This design was run with modified .lib files in place of the original ASAP7 PDK's. Gate delays, capacitances and power were changed (see the excerpt below), so these are not the results of the original ASAP7. The PDK's .lef, .gds and wire RC files are unchanged.

File: config.mk
export PLATFORM = asap7
export DESIGN_NAME = goldschmidt_ctrl
export DESIGN_NICKNAME = d
export VERILOG_FILES = /design/src/rtl/div_pkg.sv /design/src/rtl/goldschmidt_ctrl_rne.sv /design/src/rtl/goldschmidt_ctrl.sv
export SDC_FILE = /design/constraint.sdc
export NUM_CORES = 1
export LEC_CHECK = 0
export ABC_AREA = 1
export BUFFER_PORTS_ARGS = -buffer_cell BUFx4_ASAP7_75t_R
export CAP_MARGIN = 0
export CELL_PAD_IN_SITES_DETAIL_PLACEMENT = 1
export CELL_PAD_IN_SITES_GLOBAL_PLACEMENT = 1
export CORE_ASPECT_RATIO = 1.75
export CORE_UTILIZATION = 39
export CORNER = WC
export DETAILED_ROUTE_END_ITERATION = 12
export GPL_TIMING_DRIVEN = 0
export PLACE_DENSITY = 0.76
export SLEW_MARGIN = 10
export SYNTH_ARGS = -nofsm -noshare
export SYNTH_HDL_FRONTEND = slang
export SYNTH_SLANG_ARGS = --single-unit
export WC_NLDM_LIB_FILES = /design/modified/asap7sc7p5t_AO_RVT_SS_nldm_211120.lib /design/modified/asap7sc7p5t_INVBUF_RVT_SS_nldm_220122.lib /design/modified/asap7sc7p5t_OA_RVT_SS_nldm_211120.lib /design/modified/asap7sc7p5t_SIMPLE_RVT_SS_nldm_211120.lib /design/modified/asap7sc7p5t_SEQ_RVT_SS_nldm_220123.lib
File: constraint.sdc
# times in ps, capacitances in fF
create_clock -name clk -period 590 [get_ports clk]
set_input_delay 29.5 -clock clk [delete_from_list [all_inputs] [get_ports clk]]
set_output_delay 29.5 -clock clk [all_outputs]
set_load 10 [all_outputs]
File: src/rtl/div_pkg.sv
// Shared types and Q-format constants for the Goldschmidt divider controller.
package div_pkg;

  typedef enum logic [2:0] {
    IDLE,
    ISSUE_D,
    ISSUE_N,
    DRAIN,
    CAPTURE,
    ZERO
  } ctrl_state_t;

  localparam int          FRAC_IN   = 15;
  localparam int          FRAC_PROD = 30;
  localparam logic [15:0] ONE_Q15   = 16'h8000;
  localparam logic [15:0] SAT_Q15   = 16'hFFFF;

endpackage

File: src/rtl/goldschmidt_ctrl_rne.sv
// Round-to-nearest-even from a Q2.30 product down to Q1.15, saturating on
// carry-out. Must stay bit-identical to the rounder inside the datapath.
module goldschmidt_ctrl_rne
  import div_pkg::*;
(
  input  logic [FRAC_PROD:0] x,
  output logic [15:0]        y
);

  logic        guard;
  logic        sticky;
  logic        inc;
  logic [16:0] sum;

  // Guard/sticky decision, then increment with saturation on overflow
  always_comb begin
    guard  = x[FRAC_IN-1];
    sticky = |x[FRAC_IN-2:0];
    inc    = guard & (sticky | x[FRAC_IN]);
    sum    = {1'b0, x[FRAC_PROD:FRAC_IN]} + {16'h0000, inc};
    y      = sum[16] ? SAT_Q15 : sum[15:0];
  end

endmodule

File: src/rtl/goldschmidt_ctrl.sv
// Sequencing controller for the Goldschmidt divider datapath.
//
// state   | meaning
// --------+------------------------------------------------------------
// IDLE    | waiting for start; done pulses here after a completed divide
// ISSUE_D | issue D to the datapath (k loads IA on iter 0, else 2-D)
// ISSUE_N | issue N with k held; advance the iteration count
// DRAIN   | last D*K product lands and is discarded
// CAPTURE | final N*K product lands; latch raw and rounded quotient
// ZERO    | divide-by-zero result cycle; datapath untouched
module goldschmidt_ctrl
  import div_pkg::*;
#(
  parameter int ITERS = 3,
  parameter int CNT_W = $clog2(ITERS + 1)
) (
  input  logic        clk,
  input  logic        reset,
  input  logic        start,
  input  logic [15:0] n_in,
  input  logic [15:0] d_in,
  input  logic [15:0] ia_in,
  input  logic [31:0] dp_result,
  output logic [15:0] dp_n,
  output logic [15:0] dp_d,
  output logic [15:0] dp_ia,
  output logic        dp_kselect,
  output logic        dp_ndselect,
  output logic        busy,
  output logic        done,
  output logic        div_zero,
  output logic [15:0] quotient,
  output logic [31:0] quotient_raw
);

  ctrl_state_t      state;
  logic [CNT_W-1:0] iter;
  logic [15:0]      n_r;
  logic [15:0]      d_r;
  logic [15:0]      ia_r;
  logic [15:0]      rne_res;

  // One rounder serves both operand feedback paths and the final capture.
  goldschmidt_ctrl_rne u_rne (
    .x (dp_result[FRAC_PROD:0]),
    .y (rne_res)
  );

  // Operand bypass: feedback products reach the datapath in their landing cycle
  always_comb begin
    dp_ia = ia_r;
    dp_d  = d_r;
    dp_n  = n_r;
    if (state == ISSUE_D && iter != '0) dp_d = rne_res;
    if (state == ISSUE_N && iter != '0) dp_n = rne_res;
  end

  // Control FSM with registered handshake and datapath-select outputs
  always_ff @(posedge clk or posedge reset) begin
    if (reset) begin
      state        <= IDLE;
      iter         <= '0;
      n_r          <= '0;
      d_r          <= '0;
      ia_r         <= '0;
      busy         <= 1'b0;
      done         <= 1'b0;
      div_zero     <= 1'b0;
      quotient     <= '0;
      quotient_raw <= '0;
      dp_ndselect  <= 1'b1;
      dp_kselect   <= 1'b0;
    end else begin
      done <= 1'b0;
      unique case (state)
        IDLE: begin
          if (start) begin
            n_r      <= n_in;
            d_r      <= d_in;
            ia_r     <= ia_in;
            iter     <= '0;
            busy     <= 1'b1;
            if (d_in == 16'h0000) begin
              // Result is fully known now, so it is presented in cycle 1.
              state        <= ZERO;
              done         <= 1'b1;
              div_zero     <= 1'b1;
              quotient     <= SAT_Q15;
              quotient_raw <= '1;
            end else begin
              state       <= ISSUE_D;
              div_zero    <= 1'b0;
              dp_ndselect <= 1'b0;
              dp_kselect  <= 1'b1;
            end
          end
        end
        ISSUE_D: begin
          if (iter != '0) d_r <= rne_res;
          state       <= ISSUE_N;
          dp_ndselect <= 1'b1;
          dp_kselect  <= 1'b0;
        end
        ISSUE_N: begin
          if (iter != '0) n_r <= rne_res;
          iter <= iter + CNT_W'(1);
          if (iter == CNT_W'(ITERS - 1)) begin
            state <= DRAIN;
          end else begin
            state       <= ISSUE_D;
            dp_ndselect <= 1'b0;
          end
        end
        DRAIN: begin
          state <= CAPTURE;
        end
        CAPTURE: begin
          quotient_raw <= dp_result;
          quotient     <= rne_res;
          done         <= 1'b1;
          busy         <= 1'b0;
          state        <= IDLE;
        end
        ZERO: begin
          busy  <= 1'b0;
          state <= IDLE;
        end
        default: state <= IDLE;
      endcase
    end
  end

endmodule

File: asap7_excerpts/config.mk
# From asap7/config.mk (excerpt)
# A value set with ?= is a default, which the design's own settings replace.
export DONT_USE_CELLS          = *x1p*_ASAP7* *xp*_ASAP7*
export DONT_USE_CELLS          += SDF* ICG*
export PLACE_DENSITY ?= 0.60
export MIN_ROUTING_LAYER       ?= M2
export MIN_CLK_ROUTING_LAYER   ?= M4
export MAX_ROUTING_LAYER       ?= M7
File: asap7_excerpts/tech.lef
# From asap7/lef/asap7_tech_1x_201209.lef (excerpt)
LAYER M2
  TYPE ROUTING ;
  DIRECTION HORIZONTAL ;
  WIDTH 0.018 ;
  PITCH 0.045 0.036 ;
END M2
LAYER M3
  TYPE ROUTING ;
  DIRECTION VERTICAL ;
  PITCH 0.036 ;
  WIDTH 0.018 ;
END M3
LAYER M4
  TYPE ROUTING ;
  DIRECTION HORIZONTAL ;
  PITCH 0.048 ;
  WIDTH 0.024 ;
END M4
LAYER M5
  TYPE ROUTING ;
  DIRECTION VERTICAL ;
  PITCH 0.048 ;
  WIDTH 0.024 ;
END M5
LAYER M6
  TYPE ROUTING ;
  DIRECTION HORIZONTAL ;
  PITCH 0.064 ;
  WIDTH 0.032 ;
END M6
LAYER M7
  TYPE ROUTING ;
  DIRECTION VERTICAL ;
  PITCH 0.064 ;
  WIDTH 0.032 ;
  TYPE ROUTING ;
  DIRECTION VERTICAL ;
END M7
# From asap7/lef/asap7sc7p5t_28_R_1x_220121a.lef (excerpt)
SITE asap7sc7p5t
  CLASS CORE ;
  SIZE 0.054 BY 0.270 ;
END asap7sc7p5t
File: asap7_excerpts/setRC.tcl
# From asap7/setRC.tcl (excerpt)
# kohm/um and fF/um, for estimates until the routed wires are extracted.
set_layer_rc -layer M2 -resistance 4.62311E-02 -capacitance 1.84542E-01
set_layer_rc -layer M3 -resistance 3.63251E-02 -capacitance 1.53955E-01
set_layer_rc -layer M4 -resistance 2.03083E-02 -capacitance 1.89434E-01
set_layer_rc -layer M5 -resistance 1.93005E-02 -capacitance 1.71593E-01
set_layer_rc -layer M6 -resistance 1.18619E-02 -capacitance 1.76146E-01
set_layer_rc -layer M7 -resistance 1.25311E-02 -capacitance 1.47030E-01
set_wire_rc -signal -resistance 3.23151E-02 -capacitance 1.73323E-01
set_wire_rc -clock -resistance 5.13971E-02 -capacitance 1.44549E-01
File: asap7_excerpts/modified/cells.lib
/* modified .lib (not the original values) */
/* An excerpt, not the whole library; the values are the modified ones that the flow read. Cells:
   for some kinds of gate, the type with the most instances after synthesis of run 1. Some cells of
   the worst setup path after synthesis of run 1 are included. Delay tables are given for some arcs
   of that path, cut to the rows and columns near its slews and loads. Where several tables fit an
   arc's edges, the slowest sets its delay; tables that set no delay on this path are left out.
   Further tables are examples, with their first few index points only. Units and nominal
   conditions, the same in each file, are given once. Everything else is left out. */
/* /design/modified/asap7sc7p5t_AO_RVT_SS_nldm_211120.lib (modified) */
library (asap7sc7p5t_AO_RVT_SS_nldm_211120) {
  delay_model : table_lookup;
  capacitive_load_unit (1,ff);
  leakage_power_unit : "1pW";
  time_unit : "1ps";
  voltage_unit : "1V";
  nom_voltage : 0.63;
  lu_table_template (delay_template_7x7_x1) {
    variable_1 : input_net_transition;
    variable_2 : total_output_net_capacitance;
  }
  cell (AOI21x1_ASAP7_75t_R) {
    area : 0.11664;
    leakage_power () {
      value : 651.157;
    }
    pin (Y) {
      direction : output;
      function : "(!A1 * !B) + (!A2 * !B)";
      max_capacitance : 23.04;
      timing () {
        related_pin : "A1";
        timing_sense : negative_unate;
        timing_type : combinational;
        cell_rise (delay_template_7x7_x1) {
          index_1 ("10, 20");
          index_2 ("0.36, 0.72");
          values ( \
            "11.3807, 13.5102", \
            "13.3157, 15.5491" \
          );
        }
      }
    }
    pin (A1) {
      direction : input;
      capacitance : 1.02945;
    }
    pin (A2) {
      direction : input;
      capacitance : 0.885352;
    }
    pin (B) {
      direction : input;
      capacitance : 1.06635;
    }
  }
}
/* /design/modified/asap7sc7p5t_INVBUF_RVT_SS_nldm_220122.lib (modified) */
library (asap7sc7p5t_INVBUF_RVT_SS_nldm_211120) {
  lu_table_template (delay_template_7x7_x1) {
    variable_1 : input_net_transition;
    variable_2 : total_output_net_capacitance;
  }
  power_lut_template (power_template_7x7_x1) {
    variable_1 : input_transition_time;
    variable_2 : total_output_net_capacitance;
  }
  cell (BUFx2_ASAP7_75t_R) {
    area : 0.0729;
    leakage_power () {
      value : 792.078;
    }
    pin (Y) {
      direction : output;
      function : "A";
      max_capacitance : 92.16;
    }
    pin (A) {
      direction : input;
      capacitance : 0.56728;
    }
  }
  cell (BUFx6f_ASAP7_75t_R) {
    area : 0.1458;
    pin (Y) {
      direction : output;
      function : "A";
      max_capacitance : 184.32;
      timing () {
        related_pin : "A";
        timing_sense : positive_unate;
        timing_type : combinational;
        cell_rise (delay_template_7x7_x1) {
          index_1 ("20, 40, 80");
          index_2 ("2.88, 5.76, 11.52");
          values ( \
            "32.8738, 37.6066, 46.0027", \
            "41.1759, 45.8786, 54.3957", \
            "52.8736, 57.8214, 66.4595" \
          );
        }
      }
    }
    pin (A) {
      direction : input;
      capacitance : 1.25355;
    }
  }
  cell (INVx1_ASAP7_75t_R) {
    area : 0.04374;
    leakage_power () {
      value : 311.15;
    }
    pin (Y) {
      direction : output;
      function : "!A";
      max_capacitance : 46.08;
      internal_power () {
        related_pin : "A";
        rise_power (power_template_7x7_x1) {
          index_1 ("5, 10");
          index_2 ("0.72, 1.44, 2.88");
          values ( \
            "0.0671149, 0.068151, 0.0688875", \
            "0.0651963, 0.0666731, 0.0675413" \
          );
        }
      }
    }
    pin (A) {
      direction : input;
      capacitance : 0.503526;
    }
  }
  cell (INVx6_ASAP7_75t_R) {
    area : 0.11664;
    pin (Y) {
      direction : output;
      function : "!A";
      max_capacitance : 368.64;
      timing () {
        related_pin : "A";
        timing_sense : negative_unate;
        timing_type : combinational;
        cell_fall (delay_template_7x7_x1) {
          index_1 ("20, 40, 80");
          index_2 ("5.76, 11.52, 23.04");
          values ( \
            "15.214, 20.4811, 30.4408", \
            "20.6387, 27.8332, 38.7337", \
            "27.766, 38.0781, 52.9308" \
          );
        }
      }
    }
    pin (A) {
      direction : input;
      capacitance : 2.81176;
    }
  }
}
/* /design/modified/asap7sc7p5t_OA_RVT_SS_nldm_211120.lib (modified) */
library (asap7sc7p5t_OA_RVT_SS_nldm_211120) {
  lu_table_template (delay_template_7x7_x1) {
    variable_1 : input_net_transition;
    variable_2 : total_output_net_capacitance;
  }
  cell (OA21x2_ASAP7_75t_R) {
    area : 0.10206;
    pin (Y) {
      direction : output;
      function : "(A1 * B) + (A2 * B)";
      max_capacitance : 92.16;
      timing () {
        related_pin : "B";
        timing_sense : positive_unate;
        timing_type : combinational;
        when : "(A1 * !A2)";
        cell_fall (delay_template_7x7_x1) {
          index_1 ("20, 40, 80");
          index_2 ("1.44, 2.88");
          values ( \
            "33.4184, 38.3585", \
            "41.0501, 46.0371", \
            "52.2815, 57.5696" \
          );
        }
      }
    }
    pin (A1) {
      direction : input;
      capacitance : 0.502745;
    }
    pin (A2) {
      direction : input;
      capacitance : 0.532066;
    }
    pin (B) {
      direction : input;
      capacitance : 0.520976;
    }
  }
  cell (OAI21x1_ASAP7_75t_R) {
    area : 0.11664;
    leakage_power () {
      value : 725.5;
    }
    pin (Y) {
      direction : output;
      function : "(!A1 * !A2) + (!B)";
      max_capacitance : 46.08;
    }
    pin (A1) {
      direction : input;
      capacitance : 1.00768;
    }
    pin (A2) {
      direction : input;
      capacitance : 0.85688;
    }
    pin (B) {
      direction : input;
      capacitance : 1.14421;
    }
  }
}
/* /design/modified/asap7sc7p5t_SIMPLE_RVT_SS_nldm_211120.lib (modified) */
library (asap7sc7p5t_SIMPLE_RVT_SS_nldm_211120) {
  lu_table_template (delay_template_7x7_x1) {
    variable_1 : input_net_transition;
    variable_2 : total_output_net_capacitance;
  }
  power_lut_template (power_template_7x7_x1) {
    variable_1 : input_transition_time;
    variable_2 : total_output_net_capacitance;
  }
  cell (AND3x1_ASAP7_75t_R) {
    area : 0.08748;
    leakage_power () {
      value : 1115.77;
    }
    pin (Y) {
      direction : output;
      function : "(A * B * C)";
      max_capacitance : 46.08;
    }
    pin (A) {
      direction : input;
      capacitance : 0.521235;
    }
    pin (B) {
      direction : input;
      capacitance : 0.485576;
    }
    pin (C) {
      direction : input;
      capacitance : 0.484826;
    }
  }
  cell (AND3x2_ASAP7_75t_R) {
    area : 0.10206;
    pin (Y) {
      direction : output;
      function : "(A * B * C)";
      max_capacitance : 92.16;
      timing () {
        related_pin : "A";
        timing_sense : positive_unate;
        timing_type : combinational;
        cell_rise (delay_template_7x7_x1) {
          index_1 ("40, 80");
          index_2 ("1.44, 2.88");
          values ( \
            "51.6723, 58.5442", \
            "62.9802, 70.0007" \
          );
        }
      }
    }
    pin (A) {
      direction : input;
      capacitance : 0.520665;
    }
    pin (B) {
      direction : input;
      capacitance : 0.484008;
    }
    pin (C) {
      direction : input;
      capacitance : 0.515111;
    }
  }
  cell (NAND2x1_ASAP7_75t_R) {
    area : 0.08748;
    leakage_power () {
      value : 397.761;
    }
    pin (Y) {
      direction : output;
      function : "(!A) + (!B)";
      max_capacitance : 46.08;
      timing () {
        related_pin : "A";
        timing_sense : negative_unate;
        timing_type : combinational;
        cell_rise (delay_template_7x7_x1) {
          index_1 ("5, 10");
          index_2 ("0.72, 1.44");
          values ( \
            "16.002, 21.076", \
            "17.7597, 22.8772" \
          );
        }
      }
    }
    pin (A) {
      direction : input;
      capacitance : 0.961895;
    }
    pin (B) {
      direction : input;
      capacitance : 0.961422;
    }
  }
  cell (NOR2x1_ASAP7_75t_R) {
    area : 0.08748;
    leakage_power () {
      value : 730.366;
    }
    pin (Y) {
      direction : output;
      function : "(!A * !B)";
      max_capacitance : 46.08;
      internal_power () {
        related_pin : "B";
        rise_power (power_template_7x7_x1) {
          index_1 ("5, 10");
          index_2 ("0.72, 1.44, 2.88");
          values ( \
            "0.116391, 0.118085, 0.119015", \
            "0.11327, 0.115302, 0.117002" \
          );
        }
      }
    }
    pin (A) {
      direction : input;
      capacitance : 0.770968;
    }
    pin (B) {
      direction : input;
      capacitance : 0.783636;
    }
  }
  cell (NOR2x2_ASAP7_75t_R) {
    area : 0.1458;
    pin (Y) {
      direction : output;
      function : "(!A * !B)";
      max_capacitance : 92.16;
      timing () {
        related_pin : "B";
        timing_sense : negative_unate;
        timing_type : combinational;
        cell_rise (delay_template_7x7_x1) {
          index_1 ("10, 20, 40");
          index_2 ("2.88, 5.76");
          values ( \
            "17.098, 25.6919", \
            "19.7619, 28.353", \
            "24.9107, 34.1733" \
          );
        }
      }
    }
    pin (A) {
      direction : input;
      capacitance : 1.48431;
    }
    pin (B) {
      direction : input;
      capacitance : 1.58032;
    }
  }
  cell (OR3x1_ASAP7_75t_R) {
    area : 0.08748;
    leakage_power () {
      value : 841.218;
    }
    pin (Y) {
      direction : output;
      function : "(A) + (B) + (C)";
      max_capacitance : 46.08;
      timing () {
        related_pin : "A";
        timing_sense : positive_unate;
        timing_type : combinational;
        cell_rise (delay_template_7x7_x1) {
          index_1 ("5, 10");
          index_2 ("0.72, 1.44");
          values ( \
            "25.026, 31.366", \
            "27.2948, 33.666" \
          );
        }
      }
    }
    pin (A) {
      direction : input;
      capacitance : 0.444835;
    }
    pin (B) {
      direction : input;
      capacitance : 0.413831;
    }
    pin (C) {
      direction : input;
      capacitance : 0.414253;
    }
  }
  cell (TIEHIx1_ASAP7_75t_R) {
    area : 0.04374;
    leakage_power () {
      value : 0.643256;
    }
    pin (H) {
      direction : output;
      function : "1";
    }
  }
  cell (XOR2x2_ASAP7_75t_R) {
    area : 0.16038;
    leakage_power () {
      value : 1217.87;
    }
    pin (Y) {
      direction : output;
      function : "(A * !B) + (!A * B)";
      max_capacitance : 92.16;
      timing () {
        related_pin : "A";
        timing_sense : positive_unate;
        timing_type : combinational;
        when : "!B";
        cell_rise (delay_template_7x7_x1) {
          index_1 ("5, 10, 20");
          index_2 ("1.44, 2.88, 5.76");
          values ( \
            "36.6082, 43.3746, 55.0331", \
            "38.2224, 44.9743, 56.6246", \
            "41.0031, 47.7548, 59.3864" \
          );
        }
      }
    }
    pin (A) {
      direction : input;
      capacitance : 0.694749;
    }
    pin (B) {
      direction : input;
      capacitance : 0.738948;
    }
  }
}
/* /design/modified/asap7sc7p5t_SEQ_RVT_SS_nldm_220123.lib (modified) */
library (asap7sc7p5t_SEQ_RVT_SS_nldm_220123) {
  lu_table_template (delay_template_7x7) {
    variable_1 : input_net_transition;
    variable_2 : total_output_net_capacitance;
  }
  power_lut_template (passive_power_template_7x1) {
    variable_1 : input_transition_time;
  }
  cell (DFFASRHQNx1_ASAP7_75t_R) {
    area : 0.37908;
    leakage_power () {
      value : 2002.19;
    }
    pin (QN) {
      direction : output;
      function : "IQN";
      max_capacitance : 46.08;
      timing () {
        related_pin : "CLK";
        timing_sense : non_unate;
        timing_type : rising_edge;
        cell_fall (delay_template_7x7) {
          index_1 ("5, 10, 20");
          index_2 ("1.44, 2.88, 5.76");
          values ( \
            "104.947, 121.556, 145.599", \
            "107.115, 123.727, 147.755", \
            "111.419, 128.037, 152.074" \
          );
        }
      }
    }
    pin (CLK) {
      direction : input;
      capacitance : 0.381904;
      internal_power () {
        when : "(!D * !RESETN * !SETN * !QN)";
        rise_power (passive_power_template_7x1) {
          index_1 ("5, 10");
          values ( \
            "0.140097, 0.139059" \
          );
        }
      }
    }
    pin (D) {
      direction : input;
      capacitance : 0.464474;
    }
    pin (RESETN) {
      direction : input;
      capacitance : 0.619542;
    }
    pin (SETN) {
      direction : input;
      capacitance : 0.903241;
    }
    ff (IQN,IQNN) {
      clear : "!SETN";
      clocked_on : "CLK";
      next_state : "!D";
      preset : "!RESETN";
    }
  }
}
# results with the modified .lib
# Yosys cells after proc, flatten, opt, wreduce, memory -nomap -nowiden
# Cells that the tools add are included.
# word_totals
register_bits	106
inputBits	83
output_inout_bits	101
wordCells	80
# op_classes
add_sub_neg	2
n_eq_ne	12
n_mux	32
n_bitwise	2
reduce_logical	20
# op_table
op	count
$mux 16	8
$pmux 16 s2	3
$mux 32	2
$pmux 32 s2	1
$add 16x1->17	1
$logic_not 16->1	1
$reduce_or 14->1	1
$pmux 3 s4	1
$reduce_and 3->1	4
$ne 2x2->1 const B	5
$reduce_bool 2->1	5
$mux 1	8
$eq 3x2->1 const B	2
$eq 3x3->1 const B	2
$mux 3	2
$pmux 1 s2	3
$reduce_and 2->1	3
$mux 2	2
$pmux 2 s2	1
$reduce_and 4->1	1
$eq 3x1->1 const B	1
$logic_not 3->1	1
$pmux 1 s3	1
$reduce_bool 3->1	1
other kinds (7)	8

# Logic depth before layout (Yosys ltp)
# Gate-level depths: netlist of run 1.
# depth
ltp_word	7
ltp_mapped	11
mapped_depth_nobuf	10

# Hierarchy
# Synthesis of run 1 repeated with hierarchy kept, for this count alone.
# unflattened
hier_cells	721
area_unflattened_um2	93.720
# modules_own_cells
module	instances	cells_per_inst	area_per_inst_um2	seq_area_each_um2
goldschmidt_ctrl	1	612	83.412	40.182
goldschmidt_ctrl_rne	1	109	10.308	0.000

# Least setup slack after synthesis of run 1
# No wires, ideal clock.
# synth_timing
path_type	flip-flop to flip-flop
startpoint	register state[1]
endpoint	register n_r[8]
setup_ps	41.7
t_arrival_ps	440.6
required_time_ps	548.3
path_slack_ps	107.7
path_stages_with_launch	10
path_buffers	2
period_less_slack_ps	482.3
path_cell_list	DFFASRHQNx1 -> INVx4 -> AND3x2 -> BUFx6f -> INVx6 -> NOR2x2 -> NOR2x2 -> BUFx3 -> OA21x2 -> AOI21x1
# synth_via
elab_chain_len	3
elab_cells_between_ends	7
classes_between	eq/ne (3); mux (1); reduce/logical (3)
# synth_lines
item	line_no	rtl
start: declaration	goldschmidt_ctrl.sv:36	ctrl_state_t state;
start signal: assignment	goldschmidt_ctrl.sv:61	state <= IDLE;
start signal: assignment	goldschmidt_ctrl.sv:85	state <= ZERO;
start signal: assignment	goldschmidt_ctrl.sv:91	state <= ISSUE_D;
$eq 3x2->1 or $logic_not 3->1 (tied branches)	goldschmidt_ctrl.sv:75	unique case (state)
$ne 2x2->1 (no source line) or $reduce_bool 2->1 (tied branches)	-	
$reduce_and 3->1 (no source line)	-	
end signal: assignment	goldschmidt_ctrl.sv:78	n_r <= n_in;
end signal: assignment	goldschmidt_ctrl.sv:105	if (iter != '0) n_r <= rne_res;
end: declaration	goldschmidt_ctrl.sv:38	logic [15:0] n_r;
# Parallel ways exist; a longest one is shown, timed or not.
# A chain may end at the register's enable or synchronous reset.

# Final worst setup path of run 1
# layout_timing
startpoint	register state[0]
endpoint	output dp_d[3]
# layout_via
elab_chain_len	3
# layout_lines
item	line_no	rtl
$eq 3x1->1	goldschmidt_ctrl.sv:54	if (state == ISSUE_D && iter != '0) dp_d = rne_res;
$logic_and 1x1->1	goldschmidt_ctrl.sv:54	
$mux 16	goldschmidt_ctrl.sv:54	
end: declaration	goldschmidt_ctrl.sv:25	output logic [15:0] dp_d,
# Every way passes these cells.

# Use of the excerpt's cells after synthesis of run 1
# synth_cells_by_type
cell_type	count	area_um2
INVx1	160	6.998
NOR2x1	122	10.673
DFFASRHQNx1	106	40.182
AOI21x1	54	6.299
OAI21x1	41	4.782
NAND2x1	31	2.712
BUFx2	22	1.604
OA21x2	19	1.939
AND3x1	12	1.050
XOR2x2	7	1.123
NOR2x2	5	0.729
BUFx6f	2	0.292
INVx6	1	0.117
AND3x2	1	0.102
OR3x1	1	0.087
TIEHIx1	1	0.044
types not in the excerpt (16)	133	16.548
total	718	95.280

# Cell delays on the worst setup path before layout of run 1
# No wires, ideal clock.
# synth_path_start
path_type	flip-flop to flip-flop
launch_clk_at_ps	0.0
# synth_arcs
cell_type	arc	edge_in_out	in_slew_ps	fanout	load_fF	cell_delay_ps
DFFASRHQNx1	CLK to QN	rise to fall	0.0	8	5.10	137.9
INVx4	A to Y	fall to rise	94.6	6	3.87	32.1
AND3x2	A to Y	rise to rise	40.0	1	1.25	50.8
BUFx6f	A to Y	rise to rise	24.1	10	8.09	42.7
INVx6	A to Y	rise to fall	32.1	6	5.47	18.2
NOR2x2	B to Y	fall to rise	18.2	4	4.15	23.1
NOR2x2	B to Y	rise to fall	36.7	2	3.09	23.4
BUFx3	A to Y	fall to fall	42.1	10	6.49	60.4
OA21x2	B to Y	fall to fall	36.7	1	1.03	38.4
AOI21x1	A1 to Y	fall to rise	18.3	1	0.46	13.6
# synth_path_end
t_arrival_ps	440.6
required_time_ps	548.3
path_slack_ps	107.7

# results with the modified .lib
==> run metrics, run 1 <==
Initial Utilization 39.4%; post-DP HPWL 2.20 mm; # DRC 0; Worst Path Required 561 ps; clk buf depth 2; first-pass GRT wire length 4.61 mm; slowest stage cell, crit path DFFASRHQNx1; # setup viols final 29; asr flop ratio synth 100%; CP endpoint kind output pin; RSZ-0062 raised after global routing yes; crit-path cells BUFx3 -> NOR2x2 -> AND3x1 -> BUFx6f -> BUFx12f -> OAI21x1 -> OAI21x1 -> BUFx6f; DR WL M4 196 microns; Starting DRT DRC Count 88; Final ANT Viol Nets 0; Via density 5.94; Max Slew Vio Count 0; top-count cell post-synth INVx1; clock slew at reported path FFs 57 ps; P per Cell Area 8350 mW/mm^2; register area share after synthesis 42.2%; hold path depth 6; status complete, but fails checks; DIE AREA 313 sq um; Routed M3 length 1.82 mm; htree depth 3; Period minus WS final 618 ps; max cap viols 0; Worst EP arrival 588 ps; fin worst setup slack -27.9 ps; DR top layer M5; Slew HR 33.9%; Reg-to-Reg End d_r[0]$_DFFE_PP0P_; WP buf/inv 4; Gate Count Post-Synth 718; setup_tns -393 ps; DR vias 8376; Non-Filler Instances 1409; Multi-input gate area 44.6 sq um; CTS sink cnt 106; Worst R2R Start state[0]$_DFFE_PP0P_; Hold Path End quotient[10]$_DFFE_PP0P_; final period utilization 105%; drt pass-1 iters 3; Crit path max-delay family buffers and inverters; Synth cell types 32; Root Buffer BUFx4; fillers 1913; Placed Cells 1160; Final Hold Vio Count 0; Most used DFF post-synth DFFASRHQNx1; Setup Skew 9.22 ps; vias in the first global route 8436; share of the synthesized area in the top cell type 42.2%; hold_ws 9.84 ps; largest net degree at the start of global routing 42; overall global routing resource usage 12.0%; Mapped Area 95.3 sq um; Worst-Skew Late Latency 133 ps; Routability Congestion 0.559; Startpoint Class flop; Reg2Reg Depth 13; Leak Pwr 695 nW; M2 WL 974 microns; routed length per instance 2.20 microns; GRT Residual Overflow 0; PortBufs 183; n_diodes 0; worst min-delay path class primary input to flop; slew of the pin with the lowest slew margin 212 ps; area grow syn2layout 53.4%; synth warn 1; cell taking the most area after synthesis DFFASRHQNx1; TritonCTS clock tree done; share of cells above drive strength 1 42.6%; number of buffers created by CTS 9; failing checks setup timing; Max rail drop VDD 2.46 mV; core area 242 sq um; post-synthesis register bit count 106; nets@finish 1336; IO Count 184; critical path's largest stage delay 126 ps; FF-to-FF setup slack 10 ps; Max Fclk 1620 MHz; row cnt 76; register area 40.2 sq um; die width 13.8 microns; critical setup path kind flop to output pin; HP Start dp_result[25]; critical path peak fanout 7; Routed WL 3.10 mm; syn avg cell area 0.133 sq um; Chip Height 22.7 microns; Final Total Pwr 1.22 mW; Area contributors post-synth DFFASRHQNx1 42%, NOR2x1 11%, AOI22x1 7.5%, INVx1 7.3%, AOI21x1 6.6%; top post-synthesis cells by count 160 x INVx1, 122 x NOR2x1, 106 x DFFASRHQNx1
cell type report:
class,count,area share [%]
clock buffers,11,0.788
well taps,152,3.03
inverters,165,5.18
repair buffers,420,26.3
clock inverters,4,0.209
plain buffers,36,3.34
tie cells,106,3.17
flip-flops and latches,106,27.5
multi-input cells,409,30.5
stage by stage:
step	cell area, sq um	worst slack, ps	util (%)
after CTS	143	-46.0	59.2
after global routing	146	-53.7	60.5
after global placement	123	19.5	50.9
after detailed placement	124	17.1	51.2
final	146	-27.9	60.5
after floorplan	99.9	108	-
per-layer routing:
| layer | vias up | GRT usage [%] |
|---|---|---|
| M5 | 0 | 3.49 |
| M6 | 0 | 0 |
| M4 | 106 | 2.95 |
| M2 | 4657 | 21.4 |
| M1 | 3206 | - |
| M3 | 407 | 29.7 |
| M7 | - | 0 |
state kept, by name (all words and copies together) (netlist names):
| name | flops |
|---|---|
| quotient_raw | 32 |
| d_r | 16 |
| dp_ia | 16 |
| n_r | 16 |
| quotient | 16 |
| state | 3 |
| iter | 2 |
| busy | 1 |
| div_zero | 1 |
| done | 1 |
| dp_kselect | 1 |
| dp_ndselect | 1 |
logic make-up after synthesis:
group | Yosys count | synth area share, %
DFF | 106 | 42.2
buffers and inverters | 202 | 11.8
AOI/OAI and AO/OA | 206 | 25.3
and+or+nand+nor | 196 | 19.5
xor gates and xnor gates | 7 | 1.18
other | 1 | 0.0459
worst max-delay path by stage:
stage / depth (start not counted) / to / slack [ps] / start
finish: 8 / dp_d[3] / -28 / state[0]$_DFFE_PP0P_
global route: 8 / dp_d[3] / -54 / state[0]$_DFFE_PP0P_
CTS: 7 / dp_d[3] / -46 / state[1]$_DFFE_PP0P_
detailed placement: 10 / dp_n[5] / 17 / dp_result[16]
global placement: 10 / dp_n[5] / 19 / dp_result[16]
floorplan: 9 / n_r[8]$_DFFE_PP0P_ / 108 / state[1]$_DFFE_PP0P_
timing repair:
item,4_1_cts,5_1_grt
hold buffers,212,5
pin swaps,0,2
setup buffers,8,7
resized for setup,59,61
endpoints found under the setup margin,32,42
hold endpoints to repair,197,5
cloned,3,0
worst min-delay path, stage by stage:
cell and delay, ps:
BUFx4 44, BUFx2 42, AOI21x1 13, AOI21x1 13, NOR2x1 22, AOI22x1 14
power breakdown:
part	internal (mW)	switching [mW]
combinational	0.275	0.632
sequential	0.190	0.0525
clock	0.0186	0.0529
total	0.483	0.737
placed cells by master, fill, tap and decap left out, types with 19 or more instances in the layout:
| cell type | n |
|---|---|
| AO21x1 | 38 |
| AOI21x1 | 54 |
| AOI22x1 | 49 |
| BUFx2 | 240 |
| BUFx4 | 160 |
| BUFx6f | 38 |
| DFFASRHQNx1 | 106 |
| INVx1 | 159 |
| NAND2x1 | 31 |
| NOR2x1 | 110 |
| OA21x2 | 19 |
| OAI21x1 | 41 |
| TIEHIx1 | 106 |
Power figures use the tool's default switching activity.
==> run 2: changes to the inputs <==
SETUP_SLACK_MARGIN = 15.0   (was default)
# results with the modified .lib
==> run 2 against run 1 <==
Net effect:
- the flow still finishes with violations (setup timing)
- critical path depth stayed put
- power up 0.15%
- non-clock buffer count grew 7
- clock power about the same
- register-to-register slack gained 11 ps
- sequential share of layout area fell by 0.085 points
- sequential power about the same
- via count increased by 1.4%
- global-route usage grew 0.076 points
- worst setup slack worse by 19 ps
- cell area rose by 0.31%
- clock skew increased by 0.99 ps
- critical path type unchanged
- largest cell class unchanged
- highest routed layer unchanged
==> run metrics, run 2 (synthesis gave the netlist of run 1 again) <==
status complete, but fails checks; failing checks setup timing; Slew HR 33.4% (-0.43 points); Crit path max-delay family buffers and inverters; slowest stage cell, crit path DFFASRHQNx1; max cap viols 0 (unchanged); Routability Congestion 0.559 (unchanged); first-pass GRT wire length 4.65 mm (+0.80%); worst min-delay path class primary input to flop; n_diodes 0 (unchanged); commonest non-fill, non-tap cell in the layout BUFx2; Via density 6.00 (+0.91%); Max rail drop VDD 2.29 mV (-7.0%); Combinational Power Share 74.3% (about the same); Final ANT Viol Nets 0 (unchanged); crit-path cells BUFx3 -> INVx4 -> AND3x1 -> BUFx6f -> BUFx12f -> OAI21x1 -> OAI21x1 -> BUFx6f; clock slew at reported path FFs 58 ps (about the same); M2 WL 976 microns (+0.21%); drt pass-1 iters 3 (unchanged); setup_tns -956 ps (-563 ps); Worst Path Required 561 ps (about the same); core area 242 sq um (unchanged); Setup Skew 10.2 ps (+0.988 ps); IO Count 184 (unchanged); Initial Utilization 39.4% (unchanged); critical path peak fanout 7 (unchanged); Chip Height 22.7 microns (unchanged); area grow syn2layout 53.9%; CP endpoint kind output pin; critical path's largest stage delay 146 ps (+19 ps); RSZ-0062 raised after global routing yes; PortBufs 183 (unchanged); Max Slew Vio Count 0 (unchanged); critical setup path kind flop to output pin; DR vias 8494 (+1.4%); Max Fclk 1570 MHz (-3.1%); overall global routing resource usage 12.1% (+0.076 points); share of cells above drive strength 1 42.6% (+0.081 points); DIE AREA 313 sq um (unchanged); Starting DRT DRC Count 124 (+41%); P per Cell Area 8340 mW/mm^2 (-0.16%); Switching Share 60.3% (about the same); # setup viols final 32 (+10%); DR WL M4 207 microns (+5.6%); Reg power frac 19.8% (about the same); Clock Power Share 5.9% (about the same); Int Power 485 uW (+0.30%); largest net degree at the start of global routing 42 (unchanged); slew of the pin with the lowest slew margin 213 ps (+1.38 ps); Switch Pwr 737 uW (about the same); vias in the first global route 8423 (-0.15%); Non-Filler Instances 1416 (+0.50%); fillers 1919 (+0.31%); number of buffers created by CTS 9 (unchanged); Worst-Skew Late Latency 134 ps (about the same); clk buf depth 2 (unchanged); max reg flops 32 (unchanged); nets@finish 1343 (+0.52%); Final Hold Vio Count 0 (unchanged); WP buf/inv 5 (+1); Root Buffer BUFx4; most frequent cells in the layout 241 x BUFx2, 161 x BUFx4, 160 x INVx1; TritonCTS clock tree done; row cnt 76 (unchanged); die width 13.8 microns (unchanged); post-DP HPWL 2.20 mm (unchanged); Leak Pwr 700 nW (+0.60%); final period utilization 108% (+3.3 points); routed length per instance 2.19 microns (-0.33%); GRT Residual Overflow 0 (unchanged); Largest Register quotient_raw; Period minus WS final 637 ps (+19.5 ps); CTS sink cnt 106 (unchanged); Routed M3 length 1.82 mm (-0.44%); fin worst setup slack -47.4 ps (-19.5 ps); Placed Cells 1160 (unchanged); Worst EP arrival 608 ps (+19 ps); Startpoint Class flop; Routed WL 3.11 mm (+0.16%); # DRC 0 (unchanged); htree depth 3 (unchanged)
[run 2: changes by cell type in the layout (fill, tap and decap cells not counted)]
cell    delta
NOR2x2     -1
BUFx4f     +2
BUFx2      +1
INVx1      +1
BUFx3      +3
AND3x1     +1
INVx4      -1
AND3x4     -1
NOR2x1     +1
BUFx4      +1
[run 2: cell type report]
cell class                      instances  area, sq um  area share, %
Multi-Input combinational cell        409         44.5           30.3
Buffer                                 37         5.15           3.51
Clock buffer                           11         1.15          0.786
Timing Repair Buffer                  426         38.8           26.4
Tap cell                              152         4.43           3.02
Clock inverter                          4        0.306          0.209
Sequential cell                       106         40.2           27.4
Inverter                              165         7.52           5.13
Tie cell                              106         4.64           3.16
[run 2: stage by stage]
| stage | hold WS (ps) | setup slack [ps] | power (mW) | util (%) | instance area (sq um) |
|---|---|---|---|---|---|
| after global placement | 79.6 | 19.5 | 1.04 | 50.9 | 123 |
| after global routing | 1.30 | -68.4 | 1.27 | 60.7 | 147 |
| final | 8.22 | -47.4 | 1.22 | 60.7 | 147 |
| after detailed placement | 75.5 | 17.1 | 1.05 | 51.2 | 124 |
| after CTS | 0.0556 | -45.1 | 1.21 | 60.0 | 145 |
| after floorplan | 29.9 | 108 | 0.873 | - | 99.9 |
[run 2: what timing repair did]
item,in CTS,in global routing
hold buffers,209,6
setup buffers,13,7
pin swaps,3,1
hold endpoints to repair,197,6
gates resized for setup,108,12
gates cloned,3,3
endpoints found under the setup margin,32,60
[run 2: per-layer routing]
layer,global-route usage [%],vias to the layer above,share of wire [%]
M7,0,-,0
M6,0,0,0
M5,3.37,0,3.4
M4,3.01,106,6.7
M3,29.8,452,58
M2,21.7,4716,31
M1,-,3220,-
[run 2: power by group through the flow]
stage	Sequential (mW)	Combinational, mW	Clock (mW)
finish	0.242	0.909	0.0717
global route	0.246	0.943	0.0774
CTS	0.241	0.893	0.0725
detailed placement	0.246	0.805	0
global placement	0.245	0.799	0
floorplan	0.238	0.635	0
[run 2: path summary, 6_finish.rpt]
path	startpoint	endpoint	slack [ps]	cells after the start
worst max-delay path	state[1]$_DFFE_PP0P_	dp_n[2]	-47	8
worst min-delay path	n_in[0]	n_r[0]$_DFFE_PP0P_	8	5
worst max register to register	state[1]$_DFFE_PP0P_	n_r[2]$_DFFE_PP0P_	21	11
worst min register to register	quotient[11]$_DFFE_PP0P_	quotient[11]$_DFFE_PP0P_	91	1
max in group asynchronous	reset	quotient_raw[10]$_DFFE_PP0P_	456	5
min in group asynchronous	reset	dp_ia[4]$_DFFE_PP0P_	20	5
[run 2: worst reg2reg max path, delay by kind of cell (launching register included)]
family	cells	stage delay, ps
buffers and inverters	6	251
flip-flops	1	146
AND/OR/NAND/NOR	3	108
AO/OA/AOI/OAI	2	61
==> run 3: changes to the inputs <==
ABC_AREA = default   (was 1)
CORE_ASPECT_RATIO = default   (was 1.75)
CORE_UTILIZATION = 38   (was 39)
PLACE_DENSITY = 0.75   (was 0.76)
# results with the modified .lib
==> run 3 against run 2 <==
Net effect:
- the flow still finishes with violations (setup timing)
- area after synthesis fell by 11%
- clock-buffer cell count fell by 2
- global-route usage fell by 0.69 points
- non-clock buffer count fell by 52
- power fell by 3.1%
- sequential cell count did not move
- via count fell by 9.1%
- wire length fell by 8.4%
==> run metrics, run 3 <==
Via density 6.56 (+9.3%); Final Hold Vio Count 0 (unchanged); Final Total Pwr 1.19 mW (-3.1%); Mapped Area 84.7 sq um (-11%); Worst EP arrival 641 ps (+33 ps); clock slew at reported path FFs 59 ps (about the same); share of the synthesized area in the top cell type 47.5% (+5.3 points); IO Count 184 (unchanged); register area share after synthesis 47.5% (+5.3 points); number of buffers created by CTS 9 (unchanged); routed length per instance 2.42 microns (+10%); share of cells above drive strength 1 54.2% (+12 points); Leak Pwr 627 nW (-10%); top post-synthesis cells by count 106 x DFFASRHQNx1, 106 x INVx1, 50 x OA21x2; max reg flops 32 (unchanged); commonest non-fill, non-tap cell in the layout BUFx2; max cap viols 0 (unchanged); Period minus WS final 671 ps (+33.1 ps); Setup Skew 8.57 ps (-1.64 ps); die width 16.9 microns (+23%); Gate Count Post-Synth 590 (-18%); fin worst setup slack -80.5 ps (-33.1 ps); Worst Path Required 561 ps (about the same); HP Start dp_result[29]; critical path's largest stage delay 140 ps (-5 ps); Reg-to-Reg End n_r[8]$_DFFE_PP0P_; Max Fclk 1490 MHz (-4.9%); PortBufs 183 (unchanged); core area 217 sq um (-10%); slowest stage cell, crit path DFFASRHQNx1; status complete, but fails checks; register area 40.2 sq um (unchanged); Worst-Skew Late Latency 130 ps (-4 ps); CTS sink cnt 106 (unchanged); TritonCTS clock tree done; DR vias 7718 (-9.1%); Most used DFF post-synth DFFASRHQNx1; Slew HR 28.9% (-4.5 points); DP Area 112 sq um (-9.5%); Chip Height 16.9 microns (-25%); GRT Residual Overflow 0 (unchanged); CP endpoint kind output pin; synth warn 1 (unchanged); cell taking the most area after synthesis DFFASRHQNx1; FF-to-FF setup slack -10 ps (-31 ps); syn avg cell area 0.144 sq um (+8.1%); clk buf depth 2 (unchanged); largest net degree at the start of global routing 41 (-2.4%); Reg2Reg Depth 10 (-1); critical path peak fanout 8 (+1); Routability Congestion 0.549 (-1.9%); Max Slew Vio Count 0 (unchanged); crit-path cells BUFx3 -> NAND2x2 -> OR3x1 -> BUFx6f -> OR3x1 -> OA21x2 -> BUFx6f; slew of the pin with the lowest slew margin 228 ps (+14.5 ps); drt pass-1 iters 3 (unchanged); post-synthesis register bit count 106 (unchanged); Area contributors post-synth DFFASRHQNx1 47%, OA22x2 6.0%, OA21x2 6.0%, INVx1 5.5%, AO21x1 3.8%; DIE AREA 286 sq um (-8.5%); overall global routing resource usage 11.4% (-0.69 points); hold_ws 10.4 ps (+2.17 ps); Crit path max-delay family simple AND/OR/NAND/NOR gates; nets@finish 1147 (-15%); first-pass GRT wire length 4.09 mm (-12%); asr flop ratio synth 100% (unchanged); Worst R2R Start state[2]$_DFFE_PP0P_; # DRC 0 (unchanged); failing checks setup timing; Max rail drop VDD 2.71 mV (+18%); Routed WL 2.85 mm (-8.4%); hold path depth 4 (-1); Final ANT Viol Nets 0 (unchanged); row cnt 54 (-29%); P per Cell Area 9080 mW/mm^2 (+8.9%); n_diodes 0 (unchanged); post-DP HPWL 1.87 mm (-15%); area grow syn2layout 54.2%; Synth cell types 35 (+9.4%); most frequent cells in the layout 188 x BUFx2, 166 x BUFx4, 106 x DFFASRHQNx1, 106 x TIEHIx1, 105 x INVx1; htree depth 3 (unchanged); Initial Utilization 39.1% (-0.34 points); final period utilization 114% (+5.6 points); # setup viols final 37 (+16%); Hold Path End quotient[14]$_DFFE_PP0P_; fillers 1649 (-14%); final instance area 131 sq um (-11%); Starting DRT DRC Count 160 (+29%); vias in the first global route 7508 (-11%); Largest Register quotient_raw; WP buf/inv 3 (-2); critical setup path kind flop to output pin; Root Buffer BUFx4; worst min-delay path class primary input to flop; Multi-input gate area 36.2 sq um (-19%); RSZ-0062 raised after global routing yes; Startpoint Class flop
-- run 3: cell types whose count changed after synthesis, moves of 24 or more --
cell	before	now
OA211x2	1	25
OAI21x1	41	3
NOR2x1	122	10
AOI21x1	54	8
OA21x2	19	50
INVx1	160	106
OA22x2	0	35
AOI22x1	49	12
OR3x1	1	35
-- run 3: power breakdown --
group	total, mW	switching, mW	internal [mW]	leakage [nW]
combinational	0.874	0.578	0.296	477
clock	0.0794	0.0597	0.0197	12.7
sequential	0.232	0.0372	0.195	136
total	1.19	0.675	0.510	627
-- run 3: cell type report --
class | count | share of cell area [%]
plain buffers | 47 | 3.50
clock buffers | 9 | 0.704
clock inverters | 7 | 1.13
inverters | 107 | 3.64
multi-input cells | 323 | 27.7
flip-flops and latches | 106 | 30.8
well taps | 108 | 2.41
tie cells | 106 | 3.55
repair buffers | 364 | 26.6
-- run 3: worst min-delay path: stages --
cell	delay, ps
BUFx2	25
BUFx4	45
XNOR2x2	59
AOI22x1	20
-- run 3: logic make-up (layout without fill, tap and decap cells) --
| logic type | Yosys count | after routing | share of synthesized area (%) |
|---|---|---|---|
| buffers and inverters | 160 | 534 | 10.8 |
| XOR/XNOR | 11 | 11 | 2.08 |
| other | 1 | 106 | 0.0517 |
| AO/OA/AOI/OAI | 180 | 180 | 25.0 |
| AND/OR/NAND/NOR | 132 | 132 | 14.6 |
| flip-flops | 106 | 106 | 47.5 |
-- run 3: metal layers --
metal / wire, microns / part of all wire, % / track usage [%] / vias up
M1: - / - / - / 2818
M2: 990 / 35 / 24.2 / 4242
M3: 1490 / 52 / 24.5 / 551
M4: 277 / 9.7 / 3.70 / 107
M5: 91 / 3.2 / 3.05 / 0
M6: 0 / 0 / 0 / 0
M7: 0 / 0 / 0 / -
-- run 3: worst max path at each step --
stage	start	to	slack, ps	depth (start not counted)
floorplan	state[2]$_DFFE_PP0P_	d_r[0]$_DFFE_PP0P_	53	7
global placement	state[2]$_DFFE_PP0P_	dp_d[11]	-21	7
detailed placement	state[2]$_DFFE_PP0P_	dp_d[8]	-28	7
CTS	state[2]$_DFFE_PP0P_	dp_n[14]	-78	7
global route	state[2]$_DFFE_PP0P_	dp_n[1]	-105	7
finish	state[2]$_DFFE_PP0P_	dp_n[3]	-81	7
-- run 3: what timing repair did --
action | CTS | global route
pin swaps | 4 | 22
setup endpoints to repair | 38 | 58
cloned | 1 | 2
endpoints found under the hold margin | 142 | 26
setup buffers | 16 | 17
gates resized for setup | 81 | 35
hold buffers | 117 | 26
-- run 3: stage by stage --
| step | worst slack, ps | setup TNS, ps | utilization [%] | cells |
|---|---|---|---|---|
| 5_1_grt | -105 | -2586 | 60.3 | 1177 |
| 4_1_cts | -78.3 | -1741 | 58.6 | 1137 |
| 6_report | -80.5 | -1606 | 60.3 | 1177 |
| 3_5_place_dp | -27.5 | -274 | 51.7 | 988 |
| 3_3_place_gp | -21.4 | -190 | 51.3 | 986 |
| 2_1_floorplan | 53.3 | 0 | - | 695 |
